==> src/rtl/tft_pkg.sv <==
// Shared opcodes, sequencer state encoding and init-ROM word slicing for the
// TFT init sequencer.
package tft_pkg;

  localparam logic [1:0] OP_CMD = 2'b00;
  localparam logic [1:0] OP_DAT = 2'b01;
  localparam logic [1:0] OP_DLY = 2'b10;
  localparam logic [1:0] OP_END = 2'b11;

  localparam int unsigned MAX_DW = 16;

  // ROM words of narrower buses are zero-extended into this container.
  typedef logic [MAX_DW+1:0] rom_word_t;

  typedef enum logic [2:0] {
    S_IDLE,
    S_RST_LOW,
    S_RST_WAIT,
    S_FETCH,
    S_EXEC,
    S_WRITE,
    S_DELAY,
    S_READY
  } seq_state_t;

  function automatic logic [1:0] rom_op(input rom_word_t w, input int unsigned dw);
    return (dw == 8) ? w[9:8] : w[17:16];
  endfunction

  // Delay payloads on an 8-bit bus only carry 8 bits of microseconds.
  function automatic logic [15:0] rom_payload(input rom_word_t w, input int unsigned dw);
    return (dw == 8) ? {8'h00, w[7:0]} : w[15:0];
  endfunction

endpackage

==> src/rtl/tft_bus_writer.sv <==
// 8080-style single write engine: CS/WR strobe with programmable low and high
// phases, followed by one CS-high cycle carrying a done pulse.
module tft_bus_writer #(
  parameter int DATA_W      = 16,
  parameter int WR_LOW_CYC  = 1,
  parameter int WR_HIGH_CYC = 1
) (
  input  logic              clk,
  input  logic              rst_n,
  input  logic              start,
  input  logic              rs,
  input  logic [DATA_W-1:0] data,
  output logic              done,
  output logic              lcd_cs,
  output logic              lcd_rs,
  output logic              lcd_wr,
  output logic [DATA_W-1:0] lcd_data
);

  localparam int MAX_PH = (WR_LOW_CYC > WR_HIGH_CYC) ? WR_LOW_CYC : WR_HIGH_CYC;
  localparam int PH_W   = (MAX_PH > 1) ? $clog2(MAX_PH) : 1;
  localparam logic [PH_W-1:0] LOW_LAST  = PH_W'(WR_LOW_CYC - 1);
  localparam logic [PH_W-1:0] HIGH_LAST = PH_W'(WR_HIGH_CYC - 1);
  localparam logic [PH_W-1:0] PH_ONE    = PH_W'(1);

  typedef enum logic [1:0] {E_IDLE, E_LOW, E_HIGH, E_DONE} eng_state_t;

  eng_state_t      eng_state;
  logic [PH_W-1:0] ph_cnt;

  // RS and DATA are captured at start and held until the next write.
  always_ff @(posedge clk or negedge rst_n) begin
    if (!rst_n) begin
      eng_state <= E_IDLE;
      ph_cnt    <= '0;
      done      <= 1'b0;
      lcd_cs    <= 1'b1;
      lcd_rs    <= 1'b0;
      lcd_wr    <= 1'b1;
      lcd_data  <= '0;
    end else begin
      case (eng_state)
        E_IDLE: begin
          done <= 1'b0;
          if (start) begin
            lcd_cs    <= 1'b0;
            lcd_wr    <= 1'b0;
            lcd_rs    <= rs;
            lcd_data  <= data;
            ph_cnt    <= LOW_LAST;
            eng_state <= E_LOW;
          end
        end
        E_LOW: begin
          if (ph_cnt == '0) begin
            lcd_wr    <= 1'b1;
            ph_cnt    <= HIGH_LAST;
            eng_state <= E_HIGH;
          end else begin
            ph_cnt <= ph_cnt - PH_ONE;
          end
        end
        E_HIGH: begin
          if (ph_cnt == '0) begin
            lcd_cs    <= 1'b1;
            done      <= 1'b1;
            eng_state <= E_DONE;
          end else begin
            ph_cnt <= ph_cnt - PH_ONE;
          end
        end
        E_DONE: begin
          done      <= 1'b0;
          eng_state <= E_IDLE;
        end
        default: eng_state <= E_IDLE;
      endcase
    end
  end

endmodule

==> src/rtl/tft_init_sequencer.sv <==
// TFT panel controller: hardware reset pulse, init-ROM walk, then a valid/ready
// host write port. Optional backlight PWM is enabled with TFT_BL_PWM_EN.
module tft_init_sequencer
  import tft_pkg::*;
#(
  parameter int DATA_W      = 16,
  parameter int ROM_AW      = 9,
  parameter int US_CYC      = 10,
  parameter int WR_LOW_CYC  = 1,
  parameter int WR_HIGH_CYC = 1,
  parameter int RST_LOW_US  = 10,
  parameter int RST_WAIT_US = 120
) (
  input  logic              clk,
  input  logic              rst_n,
  input  logic              en,
  output logic [ROM_AW-1:0] rom_addr,
  input  logic [DATA_W+1:0] rom_data,
  input  logic              host_valid,
  input  logic              host_rs,
  input  logic [DATA_W-1:0] host_data,
  output logic              host_ready,
  output logic              LCD_RST,
  output logic              LCD_CS,
  output logic              LCD_RS,
  output logic              LCD_WR,
  output logic              LCD_RD,
  output logic              BL_CTR,
  output logic [DATA_W-1:0] LCD_DATA,
  output logic              oDone
`ifdef TFT_BL_PWM_EN
  ,
  input  logic [7:0]        bl_duty
`endif
);

  localparam int unsigned DW_U = DATA_W;
  localparam int CNT_W = 16 + $clog2(US_CYC);
  localparam logic [CNT_W-1:0]  CNT_ONE      = CNT_W'(1);
  localparam logic [CNT_W-1:0]  RST_LOW_CYC  = CNT_W'(RST_LOW_US * US_CYC);
  localparam logic [CNT_W-1:0]  RST_WAIT_CYC = CNT_W'(RST_WAIT_US * US_CYC);
  localparam logic [ROM_AW-1:0] ADDR_LAST    = '1;
  localparam logic [ROM_AW-1:0] ADDR_ONE     = ROM_AW'(1);

  seq_state_t       state;
  logic             en_q;
  logic [CNT_W-1:0] cnt;

  rom_word_t        rom_word;
  logic [1:0]       op;
  logic [CNT_W-1:0] dly_cyc;
  logic             host_fire;
  logic             exec_write;
  logic             advance;

  logic             eng_start;
  logic             eng_rs;
  logic [DATA_W-1:0] eng_data;
  logic             eng_done;

  assign rom_word  = rom_word_t'(rom_data);
  assign op        = rom_op(rom_word, DW_U);
  assign dly_cyc   = CNT_W'(rom_payload(rom_word, DW_U)) * CNT_W'(US_CYC);
  assign host_fire = host_valid && host_ready;

  assign exec_write = (state == S_EXEC) && ((op == OP_CMD) || (op == OP_DAT));

  // Every way an entry can finish: write done, delay expired, or a zero delay.
  assign advance = ((state == S_WRITE) && eng_done) ||
                   ((state == S_DELAY) && (cnt == '0)) ||
                   ((state == S_EXEC) && (op == OP_DLY) && (dly_cyc == '0));

  // The engine is shared: the host owns it only in READY.
  assign eng_start = exec_write || host_fire;
  assign eng_rs    = (state == S_READY) ? host_rs : (op == OP_DAT);
  assign eng_data  = (state == S_READY) ? host_data : rom_data[DATA_W-1:0];

  assign LCD_RD = 1'b1;

  always_ff @(posedge clk or negedge rst_n) begin
    if (!rst_n) begin
      state      <= S_IDLE;
      en_q       <= 1'b0;
      cnt        <= '0;
      rom_addr   <= '0;
      LCD_RST    <= 1'b1;
      host_ready <= 1'b0;
      oDone      <= 1'b0;
    end else begin
      en_q <= en;
      if (advance) begin
        if (rom_addr == ADDR_LAST) begin
          state      <= S_READY;
          oDone      <= 1'b1;
          host_ready <= 1'b1;
        end else begin
          rom_addr <= rom_addr + ADDR_ONE;
          state    <= S_FETCH;
        end
      end else begin
        case (state)
          S_IDLE: begin
            if (en && !en_q) begin
              LCD_RST <= 1'b0;
              cnt     <= RST_LOW_CYC - CNT_ONE;
              state   <= S_RST_LOW;
            end
          end
          S_RST_LOW: begin
            if (cnt == '0) begin
              LCD_RST <= 1'b1;
              cnt     <= RST_WAIT_CYC - CNT_ONE;
              state   <= S_RST_WAIT;
            end else begin
              cnt <= cnt - CNT_ONE;
            end
          end
          S_RST_WAIT: begin
            if (cnt == '0) state <= S_FETCH;
            else           cnt   <= cnt - CNT_ONE;
          end
          S_FETCH: state <= S_EXEC;
          S_EXEC: begin
            if (op == OP_END) begin
              state      <= S_READY;
              oDone      <= 1'b1;
              host_ready <= 1'b1;
            end else if (op == OP_DLY) begin
              cnt   <= dly_cyc - CNT_ONE;
              state <= S_DELAY;
            end else begin
              state <= S_WRITE;
            end
          end
          S_WRITE: state <= S_WRITE;
          S_DELAY: cnt <= cnt - CNT_ONE;
          S_READY: begin
            if (host_fire)     host_ready <= 1'b0;
            else if (eng_done) host_ready <= 1'b1;
          end
          default: state <= S_IDLE;
        endcase
      end
    end
  end

  tft_bus_writer #(
    .DATA_W      (DATA_W),
    .WR_LOW_CYC  (WR_LOW_CYC),
    .WR_HIGH_CYC (WR_HIGH_CYC)
  ) u_writer (
    .clk      (clk),
    .rst_n    (rst_n),
    .start    (eng_start),
    .rs       (eng_rs),
    .data     (eng_data),
    .done     (eng_done),
    .lcd_cs   (LCD_CS),
    .lcd_rs   (LCD_RS),
    .lcd_wr   (LCD_WR),
    .lcd_data (LCD_DATA)
  );

`ifdef TFT_BL_PWM_EN
  logic [7:0] pwm_cnt;
  logic       bl_q;

  always_ff @(posedge clk or negedge rst_n) begin
    if (!rst_n) begin
      pwm_cnt <= '0;
      bl_q    <= 1'b0;
    end else begin
      pwm_cnt <= pwm_cnt + 8'd1;
      bl_q    <= (state == S_READY) && (pwm_cnt < bl_duty);
    end
  end

  assign BL_CTR = bl_q;
`else
  // Backlight follows the registered done flag: off until READY, then on.
  assign BL_CTR = oDone;
`endif

endmodule
==> config.mk <==
export PLATFORM = asap7
export DESIGN_NAME = tft_init_sequencer
export DESIGN_NICKNAME = d
export VERILOG_FILES = /design/src/rtl/tft_pkg.sv /design/src/rtl/tft_bus_writer.sv /design/src/rtl/tft_init_sequencer.sv
export SDC_FILE = /design/constraint.sdc
export NUM_CORES = 1
export LEC_CHECK = 0
export BUFFER_PORTS_ARGS = -buffer_cell BUFx2_ASAP7_75t_R
export CELL_PAD_IN_SITES_DETAIL_PLACEMENT = 1
export CELL_PAD_IN_SITES_GLOBAL_PLACEMENT = 2
export CORE_ASPECT_RATIO = 1.5
export CORE_MARGIN = 1
export CORE_UTILIZATION = 35
export CORNER = BC
export CTS_CLUSTER_SIZE = 20
export DETAILED_ROUTE_END_ITERATION = 16
export PLACE_DENSITY_LB_ADDON = 0.05
export SETUP_SLACK_MARGIN = 50.0
export SYNTH_ARGS = -nofsm -noshare
export SYNTH_HDL_FRONTEND = slang
export SYNTH_SLANG_ARGS = --single-unit
==> constraint.sdc <==
# times in ps, capacitances in fF
create_clock -name clk -period 350 [get_ports clk]
set_clock_uncertainty 10 [all_clocks]
set_input_delay 0 -clock clk [delete_from_list [all_inputs] [get_ports clk]]
set_output_delay 0 -clock clk [all_outputs]
set_load 5 [all_outputs]
* After elaboration in Yosys (flattened, before gate mapping)
Index checks and enable logic that the tools add are counted.
Word-level totals: word-level logic and storage cells 128, output and inout port bits 33, register bits 59
Operators by class: $mul 1, reductions and logical operators 41, equal/unequal tests 28, multiplexer cells 38, bitwise logic cells 2, $add $sub $neg 4
Operators by type and width (count):
- 2-to-1 mux 20 bit | 5
- case mux 20 bit (5 select lines) | 1
- zero test 20 bit | 2
- subtractor 20 x 1 -> 20 bit (second input constant) | 2
- multiplier 16 x 3 -> 19 bit (second input constant) | 1
- case mux 3 bit (6 select lines) | 1
- 2-to-1 mux 16 bit | 1
- 2-to-1 mux 3 bit | 5
- != test 2 bit (second input constant) | 7
- nonzero test 2 bit | 7
- 2-to-1 mux 1 bit | 13
- == test 3 bit (second input constant) | 4
- case mux 1 bit (2 select lines) | 6
- AND reduction 3 bit | 4
- AND reduction 4 bit | 3
- 2-to-1 mux 2 bit | 5
- adder 9 x 1 -> 9 bit (second input constant) | 1
- == test 9 bit (second input constant) | 1
- != test 3 bit (second input constant) | 3
- == test 2 bit (second input constant) | 4
- case mux 2 bit (4 select lines) | 1
- AND reduction 2 bit | 4
- logical AND 1 bit | 7
- nonzero test 7 bit | 1
- 16 further kinds | 25

* Longest topological paths before layout
Gate-level depths: netlist of the first run.
depth after elaboration 6, depth in mapped cells 14, gate-level depth less buffers 12

* Modules after synthesis
Synthesis of the first run repeated with hierarchy kept, for this count alone.
Second synthesis, totals: cells, all modules 614, area, all modules 78.047 µm²
Modules (own cells, without submodules):
- tft_init_sequencer | area an instance 64.021 µm², times used 1, seq. area each 13.647 µm², cells an instance 522
- tft_bus_writer | area an instance 14.026 µm², times used 1, seq. area each 8.340 µm², cells an instance 92

* Least setup slack after synthesis of the first run
No wires, ideal clock.
path kind flip-flop to flip-flop, start register cnt[0], end register cnt[9], period minus slack after synthesis 342.7 ps, slack 7.3 ps, stages on the path, launching flop included 13, setup time 15.6 ps, arrival time 317.1 ps, path through DFFASRHQNx1 AND3x4 AND4x2 AND2x2 AND5x1 AND3x2 AND3x4 AO32x2 OR3x2 INVx2 BUFx4f OA211x2 OAI22x1
On the way: cells in the longest elaborated chain, start to end 6, elaborated cells on any way between the ends 11, classes of those cells add/sub: 1; eq/ne: 1; mux: 3; bitwise: 1; reduce/logical: 5
Ends and longest elaborated chain:
- start, declared | RTL line tft_init_sequencer.sv:47 | logic [CNT_W-1:0] cnt;
- start signal, assigned | RTL line tft_init_sequencer.sv:105 | cnt <= RST_LOW_CYC - CNT_ONE;
- start signal, assigned | RTL line tft_init_sequencer.sv:112 | cnt <= RST_WAIT_CYC - CNT_ONE;
- start signal, assigned | RTL line tft_init_sequencer.sv:115 | cnt <= cnt - CNT_ONE;
- parallel branches: the longest is 6 deep, another holds subtractor 20 x 1 -> 20 bit
Parallel ways; which one is timed is not known. The select of a mux whose other input is x is not followed. A chain may end at the register's enable or synchronous reset.

* Worst setup path in the final report of the first run
start register cnt[2], end register cnt[4]
Same word-level chain as after synthesis.

==> qor.yml, run 1 <==
sta:
  worst_slew_pin_slew_ps: 146.7
  drv_slew: 0
  setup_violations: 0
  fmax_mhz: 3202
  hold_viol: 0
  relSlewSlack_pct: 54.16
  rsz0062_at_grt: "true"
  final.setup.tns_ps: 0
  finalCriticalPeriod_ps: 312.3
  fin_crit_sh_pct: 89.22
synthesis:
  synthCells: 598
  ys_types: 49
  ys.flop_type: "DFFASRHQNx1"
  ys_top_cells_by_area: "DFFASRHQNx1 29%, XNOR2x2 5.9%, NAND2x1 5.1%"
  ys_ff_latch: 58
  ys_warn_count: 1
  yosysSeqAreaShare_pct: 28.76
  netlist_area_um2: 76.46
  synth_top_area_cell: "DFFASRHQNx1"
  async_flop_share_pct: 100.0
  synth_top_cell_area_share_pct: 28.76
  avgSynthCellArea_um2: 0.1279
final_layout:
  mostFrequentLayoutCells: "171 x BUFx2, 80 x INVx1, 59 x TIEHIx1, 58 x DFFASRHQNx1, 45 x NAND2x1"
  layout_commonest_cell: "BUFx2"
  nets: 891
  diodes: 0
  layout-drive-gt1-share_pct: 45.96
  area_growth_pct: 29.71
  n_fill_cell: 1526
setup_path:
  cp-end-kind: "flop"
  crit_arrival_ps: 345
  max_stage_delay_ps: 46
  r2r_slack_ps: 38
  cp_top_family: "simple AND/OR/NAND/NOR gates"
  cp-start-kind: "flop"
  crit_type: "reg -> reg"
  crit_buf_inv: 0
  cp_max_fo: 6
  reg2reg_from: "cnt[2]"
  required_ps: 383
  crit_chain: "AND3x4 > AND4x2 > AND2x4 > AND5x2 > AND3x4 > AND3x4 > AO32x2 > OR3x2 > AO21x2 > AO21x1 > AO32x1"
  cpMostUsedCell: "AND3x4"
  crit_start: "cnt[2]"
  cp_slowest_cell: "DFFASRHQNx1"
  reg2reg_to: "cnt[4]"
  reg2reg_depth: 11
clock_tree:
  numCtsBuffers: 9
  clk_pin_slew_ps: 16
  clock_path_buffers: 2
  h-tree-depth: 3
  clkSinkCount: 58
  cts_tree: "done"
  root_buffer: "BUFx4"
  clock_latency_ps: 48
die:
  initial_utilization_pct: 35.79
  floorplan.die_area_um2: 282.8
  row_count: 66
  num_io_pins: 72
  coreArea_um2: 213.6
  die_w_um: 14.07
  die_h_um: 20.10
detailed_routing:
  ant_nets: 0
  dr_wl_m4_um: 85
  wirelength_mm: 2.013
  wl_per_cell_um: 2.040
  firstDrtPassIters: 4
  m3_wirelength_mm: 1.162
  via_per_inst: 6.418
  wirelength_m2_um: 693
  drc: 0
  vias: 6335
  drt_iter0_drc: 178
power:
  p_switching_uw: 199.0
  ir_worst_vdd_v: 0.001568
  seq_power_share_pct: 29.7
  p_comb_share_pct: 31.8
  internal_power_uw: 423.1
  sw_frac_of_total_pct: 31.99
  p_leak_nw: 69.66
  clock_power_share_pct: 38.5
  cellPowerDensity_mw_per_mm2: 6274
  power_uw: 622.2
global_routing:
  grt_pass1_vias: 6472
  grt_pass1_wl_mm: 3.215
  grt_max_degree: 30
  grt_overflow: 0
  grt_use_total_pct: 8.963
outcome:
  outcome: "complete, no violations"
hold_path:
  hold_class: "in -> async"
placed_design:
  place_congestion: 0.5211
  detailed_place_hpwl_mm: 1.488
  io_buffers: 70
flow_run:
  drv_cap: 0
per-stage QoR:
stage / cells / worst slack [ps] / util [%] / cell area (um^2) / hold slack, ps
6_report: 987 / 37.72 / 46.42 / 99.17 / 1.856
5_1_grt: 987 / 32.44 / 46.42 / 99.17 / 2.247
4_1_cts: 980 / 37.14 / 46.11 / 98.50 / 1.258
3_5_place_dp: 847 / 15.68 / 40.90 / 87.38 / -7.651
3_3_place_gp: 847 / 17.28 / 40.90 / 87.38 / -8.106
2_1_floorplan: 656 / 21.35 / - / 79.59 / -35.79
power by group through the flow:
stage	clock, mW	sequential, mW	combinational (mW)
finish	0.240	0.185	0.198
global route	0.252	0.185	0.207
CTS	0.243	0.185	0.199
detailed placement	0	0.190	0.183
global placement	0	0.190	0.182
floorplan	0	0.190	0.151
cells in the mapped netlist (3+ instances only):
| cell type | instances |
|---|---|
| AND2x2 | 29 |
| AND3x1 | 29 |
| AND3x4 | 5 |
| AND4x1 | 18 |
| AND5x1 | 4 |
| AO21x1 | 32 |
| AO21x2 | 5 |
| AO221x1 | 4 |
| AO22x1 | 4 |
| AO31x2 | 4 |
| AO32x1 | 21 |
| AOI211x1 | 3 |
| AOI21x1 | 32 |
| BUFx2 | 18 |
| BUFx3 | 6 |
| BUFx4f | 3 |
| BUFx6f | 6 |
| DFFASRHQNx1 | 58 |
| INVx1 | 80 |
| INVx2 | 4 |
| MAJx2 | 5 |
| NAND2x1 | 45 |
| NAND3x1 | 3 |
| NOR2x1 | 18 |
| OA211x2 | 24 |
| OA21x2 | 20 |
| OAI21x1 | 12 |
| OAI22x1 | 5 |
| OR2x2 | 11 |
| OR3x1 | 18 |
| OR4x1 | 4 |
| XNOR2x1 | 5 |
| XNOR2x2 | 28 |
| XOR2x2 | 13 |
metal layers:
metal  vias up  GRT usage [%]  share of wire, %
M5           0          3.016               3.5
M6           0              0                 0
M3         198          21.29                58
M1        2513              -                 -
M2        3568          16.62                34
M7           -              0                 0
M4          56          1.998               4.2
logic make-up after synthesis:
family / count (synthesis) / share of synthesized area, %
other: 1 / 0.05721
and+or+nand+nor: 195 / 24.52
buffers and inverters: 117 / 8.886
AOI/OAI and AO/OA: 172 / 26.18
xor gates and xnor gates: 48 / 10.20
adders and majority gates: 7 / 1.392
DFF: 58 / 28.76
how the worst max path moves through the flow:
| stage | to | slack, ps | cells past startpoint |
|---|---|---|---|
| floorplan | cnt[5] | 21 | 12 |
| global placement | cnt[12] | 17 | 13 |
| detailed placement | cnt[12] | 16 | 13 |
| CTS | rom_addr[4] | 37 | 10 |
| global route | cnt[12] | 32 | 11 |
| finish | cnt[4] | 38 | 11 |
registers in the layout (all words and copies together) (netlist names), 2 cells and up:
| name | flops |
|---|---|
| rom_addr | 9 |
| u_writer.lcd_data | 16 |
| cnt | 20 |
| u_writer.eng_state | 2 |
| state | 3 |
final cells by class:
| type | count | area [um^2] | area share (%) |
|---|---|---|---|
| multi-input cells | 425 | 48.57 | 48.97 |
| flip-flops and latches | 58 | 21.99 | 22.17 |
| repair buffers | 212 | 16.33 | 16.47 |
| well taps | 132 | 3.849 | 3.881 |
| inverters | 84 | 3.762 | 3.793 |
| tie cells | 59 | 2.581 | 2.602 |
| clock buffers | 14 | 1.866 | 1.882 |
| clock inverters | 2 | 0.1750 | 0.1764 |
| repair inverters | 1 | 0.05832 | 0.05881 |
what timing repair did:
action / in CTS / in global routing
endpoints found under the hold margin: 59 / 0
resized for setup: 8 / 1
hold buffers: 100 / 0
setup buffers: 13 / 7
pin swaps: 20 / 18
endpoints found under the setup margin: 30 / 31
gates cloned: 4 / 0
worst register-to-register path: cells and delay by family (launching register included):
family | cells | stage delay (ps)
DFF | 1 | 46
AOI/OAI and AO/OA | 4 | 101
and+or+nand+nor | 7 | 152
(Power assumes the default switching activity.)
==> inputs of run 2 (changes only) <==
--- a/config.mk
+++ b/config.mk
@@ -15,7 +15,7 @@
 export CTS_CLUSTER_SIZE = 20
 export DETAILED_ROUTE_END_ITERATION = 16
 export PLACE_DENSITY_LB_ADDON = 0.05
-export SETUP_SLACK_MARGIN = 50.0
+export RECOVER_POWER = 25
 export SYNTH_ARGS = -nofsm -noshare
 export SYNTH_HDL_FRONTEND = slang
 export SYNTH_SLANG_ARGS = --single-unit
==> run 2 against run 1 <==
  * Global-route usage down 0.28 points
  * Via count is 0.52% lower
  * Total power fell by 5.1%
  * Routed wire length decreased by 1.5%
  * Cell count shrank 2.5%
  * Critical path type unchanged
  * Critical path depth is the same
  * Die area did not move
  * Critical endpoint is now cnt[12]
==> qor.yml, run 2 (same netlist as run 1, synthesis figures left out) <==
setup_path:
  cp_top_family: "simple AND/OR/NAND/NOR gates"
  cp_slowest_cell: "DFFASRHQNx1"
  crit_arrival_ps: 361  # +16 ps
  crit_chain: "AND3x4 > AND4x2 > AND2x2 > AND5x1 > AND3x2 > AND3x4 > AO32x2 > OR3x2 > AO21x2 > AO221x1 > OA21x2"
  required_ps: 373  # -9 ps
  crit_start: "cnt[0]"
  cpMostUsedCell: "AND3x4"
  max_stage_delay_ps: 46  # about the same
  cp-start-kind: "flop"
  crit_type: "reg -> reg"
  cp-end-kind: "flop"
  cp_max_fo: 20  # +14
  crit_buf_inv: 0  # unchanged
  reg2reg_from: "cnt[0]"
placed_design:
  dp_cells: 852  # +0.59%
  detailed_place_hpwl_mm: 1.501  # +0.88%
  place_congestion: 0.5144  # -1.3%
  io_buffers: 70  # unchanged
  dpl_cell_area_um2: 87.31  # about the same
detailed_routing:
  drc: 0  # unchanged
  drt_iter0_drc: 118  # -34%
  firstDrtPassIters: 4  # unchanged
  wirelength_mm: 1.982  # -1.5%
  ant_nets: 0  # unchanged
  wl_per_cell_um: 2.060  # +1.0%
  dr_wl_m4_um: 84  # -1.2%
  wirelength_m2_um: 697  # +0.58%
  vias: 6302  # -0.52%
  m3_wirelength_mm: 1.132  # -2.6%
  via_per_inst: 6.551  # +2.1%
global_routing:
  grt_pass1_vias: 6304  # -2.6%
  grt_pass1_wl_mm: 3.122  # -2.9%
  grt_max_degree: 30  # unchanged
  grt_overflow: 0  # unchanged
  grt_use_total_pct: 8.684  # -0.28 points
clock_tree:
  clock_latency_ps: 47  # about the same
  clkSinkCount: 58  # unchanged
  root_buffer: "BUFx4"
  h-tree-depth: 3  # unchanged
  numCtsBuffers: 9  # unchanged
  clk_pin_slew_ps: 15  # about the same
  clock_path_buffers: 2  # unchanged
  post-cts-setup-buffer-count: 0  # -13
  cts_tree: "done"
power:
  cellPowerDensity_mw_per_mm2: 6157  # -1.9%
  ir_worst_vdd_v: 0.001486  # -5.2%
  p_leak_nw: 65.79  # -5.6%
die:
  initial_utilization_pct: 35.79  # unchanged
  floorplan.die_area_um2: 282.8  # unchanged
  coreArea_um2: 213.6  # unchanged
  die_w_um: 14.07  # unchanged
  row_count: 66  # unchanged
  die_h_um: 20.10  # unchanged
  num_io_pins: 72  # unchanged
outcome:
  outcome: "complete, no violations"
final_layout:
  area_growth_pct: 25.50
  layout-drive-gt1-share_pct: 44.10  # -1.9 points
  layout_commonest_cell: "BUFx2"
  final_area_um2: 95.95  # -3.2%
  nets: 867  # -2.7%
  top_register: "cnt"
  largest_reg_flops: 20  # unchanged
  mostFrequentLayoutCells: "168 x BUFx2, 80 x INVx1, 59 x TIEHIx1, 58 x DFFASRHQNx1, 45 x NAND2x1"
  largestRegisters: "cnt: 20 flops, u_writer.lcd_data: 16 flops, rom_addr: 9 flops"
  layoutNonFillerInstCount: 962  # -2.5%
  diodes: 0  # unchanged
flow_run:
  drv_cap: 0  # unchanged
sta:
  setup_violations: 0  # unchanged
  fin_crit_sh_pct: 96.44  # +7.2 points
  drv_slew: 0  # unchanged
  hold_viol: 0  # unchanged
  fmax_mhz: 2963  # -7.5%
  rsz0062_at_grt: "false"
  worst_slew_pin_slew_ps: 150.6  # +3.933 ps
  relSlewSlack_pct: 52.93  # -1.2 points
  finalCriticalPeriod_ps: 337.5  # +25.24 ps
  final.setup.tns_ps: 0  # unchanged
hold_path:
  hold_class: "in -> async"
run 2: cell type report:
type / instances / area (um^2)
Clock inverter: 1 / 0.08748
Tie cell: 59 / 2.581
Inverter: 84 / 3.732
Timing Repair Buffer: 192 / 14.43
Clock buffer: 14 / 1.648
Multi-Input combinational cell: 422 / 47.63
Sequential cell: 58 / 21.99
Fill cell: 1490 / 117.7
Tap cell: 132 / 3.849
run 2: layer usage:
metal  vias to the layer above  part of all wire, %  track usage [%]
M6                           0                    0                0
M7                           -                    0                0
M5                           0                  3.4            2.787
M1                        2463                    -                -
M4                          58                  4.2            1.899
M2                        3571                   35            16.71
M3                         210                   57            20.25
run 2: worst reg2reg max path, stage by stage, from the launching register on:
cell	delay, ps
DFFASRHQNx1	46
AND3x4	25
AND4x2	28
AND2x2	17
AND5x1	32
AND3x2	24
AND3x4	23
AO32x2	25
OR3x2	17
AO21x2	35
AO221x1	27
OA21x2	16
run 2: repair_timing:
action / in CTS / in global routing
hold endpoints to repair: 57 / 0
hold buffers: 95 / 0
resized for setup: 0 / 0
run 2: final timing paths:
| kind | slack (ps) | endpoint | cells past startpoint |
|---|---|---|---|
| hold reg to reg | 30 | u_writer.lcd_data[10] | 1 |
| max in group asynchronous | 273 | u_writer.lcd_cs | 5 |
| hold / removal | 3 | rom_addr[4] | 5 |
| setup reg to reg | 12 | cnt[12] | 11 |
| setup / recovery | 12 | cnt[12] | 11 |
| min in group clk | 3 | cnt[18] | 5 |
run 2: per-stage QoR:
step	utilization [%]	setup slack [ps]	hold slack (ps)	total power, mW
CTS	44.92	11.68	0.1746	0.5952
detailed placement	40.87	13.23	-7.946	0.3734
global placement	40.87	16.67	-8.078	0.3717
global route	44.92	5.337	0.6627	0.6116
floorplan	-	7.279	-35.79	0.3413
finish	44.92	12.47	2.521	0.5908
run 2: power breakdown:
| group | switching [mW] | internal, mW | total (mW) |
|---|---|---|---|
| Sequential | 0.0000605 | 0.185 | 0.185 |
| Clock | 0.0940 | 0.115 | 0.208 |
| Combinational | 0.0978 | 0.0992 | 0.197 |
| Total | 0.192 | 0.399 | 0.591 |
==> inputs of run 3 (changes only) <==
--- a/config.mk
+++ b/config.mk
@@ -14,7 +14,7 @@
 export CORNER = BC
 export CTS_CLUSTER_SIZE = 20
 export DETAILED_ROUTE_END_ITERATION = 16
-export PLACE_DENSITY_LB_ADDON = 0.05
+export PLACE_DENSITY_LB_ADDON = 0.08
 export RECOVER_POWER = 25
 export SYNTH_ARGS = -nofsm -noshare
 export SYNTH_HDL_FRONTEND = slang
==> run 3 against run 2 <==
  * Register-to-register slack hardly changed
  * Critical endpoint is now cnt[18]
  * Clock power rose by 14%
  * Core utilization increased by 0.14 points
  * Combinational power hardly changed
  * Total power is 4.8% higher
  * First-iteration DRC count fell by 0.85%
  * Via count shrank 2.0%
  * Sequential share of layout area down 0.073 points
  * Flip-flop and latch count did not move
  * Cell count grew 0.21%
  * Sequential power about the same
==> qor.yml, run 3 (same netlist as run 1, synthesis figures left out) <==
outcome:
  outcome: "complete, no violations"
global_routing:
  grt_max_degree: 33  # +10%
  grt_pass1_wl_mm: 3.076  # -1.5%
  grt_overflow: 0  # unchanged
  grt_use_total_pct: 8.539  # -0.15 points
  grt_pass1_vias: 6312  # +0.13%
detailed_routing:
  drt_iter0_drc: 117  # -0.85%
  drc: 0  # unchanged
  wl_per_cell_um: 1.998  # -3.0%
  vias: 6177  # -2.0%
  firstDrtPassIters: 3  # -1
  wirelength_mm: 1.926  # -2.8%
  via_per_inst: 6.408  # -2.2%
  top_layer: "M5"
  ant_nets: 0  # unchanged
  dr_wl_m4_um: 74  # -12%
  m3_wirelength_mm: 1.119  # -1.1%
  wirelength_m2_um: 668  # -4.2%
final_layout:
  layout-drive-gt1-share_pct: 44.23  # +0.13 points
  layoutNonFillerInstCount: 964  # +0.21%
  final_area_um2: 96.26  # +0.32%
  largest_reg_flops: 20  # unchanged
  nets: 868  # +0.12%
  layout_commonest_cell: "BUFx2"
  top_register: "cnt"
  area_growth_pct: 25.90
  mostFrequentLayoutCells: "169 x BUFx2, 80 x INVx1, 59 x TIEHIx1, 58 x DFFASRHQNx1, 45 x NAND2x1"
  diodes: 0  # unchanged
  largestRegisters: "cnt: 20 flops, u_writer.lcd_data: 16 flops, rom_addr: 9 flops"
setup_path:
  cp_max_fo: 19  # -5.0%
  crit_arrival_ps: 360  # about the same
  required_ps: 372  # about the same
  cp-start-kind: "flop"
  cp-end-kind: "flop"
  crit_type: "reg -> reg"
die:
  initial_utilization_pct: 35.79  # unchanged
  num_io_pins: 72  # unchanged
  floorplan.die_area_um2: 282.8  # unchanged
  die_w_um: 14.07  # unchanged
  row_count: 66  # unchanged
  coreArea_um2: 213.6  # unchanged
  die_h_um: 20.10  # unchanged
power:
  internal_power_uw: 422.1  # +5.8%
  p_switching_uw: 197.0  # +2.7%
  sw_frac_of_total_pct: 31.82  # -0.65 points
  power_uw: 619.2  # +4.8%
  cellPowerDensity_mw_per_mm2: 6433  # +4.5%
  ir_worst_vdd_v: 0.001651  # +11%
  seq_power_share_pct: 29.9  # -1.5 points
  p_leak_nw: 66.12  # +0.51%
  p_comb_share_pct: 31.6  # -1.8 points
  clock_power_share_pct: 38.5  # +3.2 points
sta:
  finalCriticalPeriod_ps: 337.8  # +0.2397 ps
  rsz0062_at_grt: "false"
  setup_violations: 0  # unchanged
  drv_slew: 0  # unchanged
  worst_slew_pin_slew_ps: 147.6  # -3.010 ps
  fin_crit_sh_pct: 96.51  # about the same
  hold_viol: 0  # unchanged
  relSlewSlack_pct: 53.87  # +0.94 points
  final.setup.tns_ps: 0  # unchanged
  fmax_mhz: 2961  # about the same
flow_run:
  drv_cap: 0  # unchanged
placed_design:
  dp_cells: 851  # -0.12%
  dpl_cell_area_um2: 87.16  # -0.17%
  io_buffers: 70  # unchanged
  detailed_place_hpwl_mm: 1.480  # -1.4%
  place_congestion: 0.5137  # -0.14%
clock_tree:
  h-tree-depth: 3  # unchanged
  clk_pin_slew_ps: 16  # about the same
  cts_resized: 0  # unchanged
  ctsHoldBuffers: 97  # +2.1%
  cts_tree: "done"
  clkSinkCount: 58  # unchanged
  post-cts-setup-buffer-count: 0  # unchanged
  numCtsBuffers: 9  # unchanged
  clock_latency_ps: 48  # about the same
  clock_path_buffers: 2  # unchanged
  root_buffer: "BUFx4"
hold_path:
  hold_class: "in -> async"
-- run 3: worst max-delay path, stage by stage, from the launching register on --
cell	delay, ps
DFFASRHQNx1	49
AND3x1	22
AND4x2	27
AND2x2	16
AND5x1	32
AND3x2	24
AND3x4	22
AO32x2	27
OR3x2	18
AO21x2	31
AO21x1	18
AO32x1	18
-- run 3: final timing paths --
check	start	endpoint	slack (ps)	depth (start not counted)
hold / removal	rst_n	rom_addr[4]	3	5
min in group clk	rom_data[0]	cnt[3]	3	5
hold reg to reg	u_writer.lcd_cs	u_writer.lcd_cs	29	1
max in group asynchronous	rst_n	u_writer.lcd_wr	266	5
setup / recovery	cnt[5]	cnt[18]	12	11
setup reg to reg	cnt[5]	cnt[18]	12	11
-- run 3: metrics by stage --
| step | utilization [%] | hold slack, ps | worst slack [ps] |
|---|---|---|---|
| 2_1_floorplan | - | -35.79 | 7.279 |
| 5_1_grt | 45.06 | 1.836 | 4.799 |
| 4_1_cts | 45.07 | 1.171 | 13.47 |
| 6_report | 45.06 | 3.102 | 12.23 |
| 3_3_place_gp | 40.80 | -8.056 | 12.15 |
| 3_5_place_dp | 40.80 | -7.511 | 11.84 |
-- run 3: layout make-up --
cell class                      instances  area [um^2]
Clock inverter                          2       0.1750
Sequential cell                        58        21.99
Clock buffer                           14        1.866
Multi-Input combinational cell        422        47.63
Tap cell                              132        3.849
Inverter                               84        3.732
Timing Repair Buffer                  193        14.43
Tie cell                               59        2.581
Fill cell                            1499        117.4
-- run 3: per-layer routing --
layer	global-route usage, %	vias up
M7	0	-
M6	0	0
M5	2.659	0
M4	1.956	56
M3	20.33	166
M2	15.92	3494
M1	-	2461
-- run 3: power by group through the flow --
stage                     clock [mW]  sequential (mW)  combinational [mW]
after floorplan                    0            0.190               0.151
after global placement             0            0.190               0.181
after detailed placement           0            0.190               0.182
after CTS                      0.242            0.185               0.197
after global routing           0.250            0.185               0.205
final                          0.238            0.185               0.196
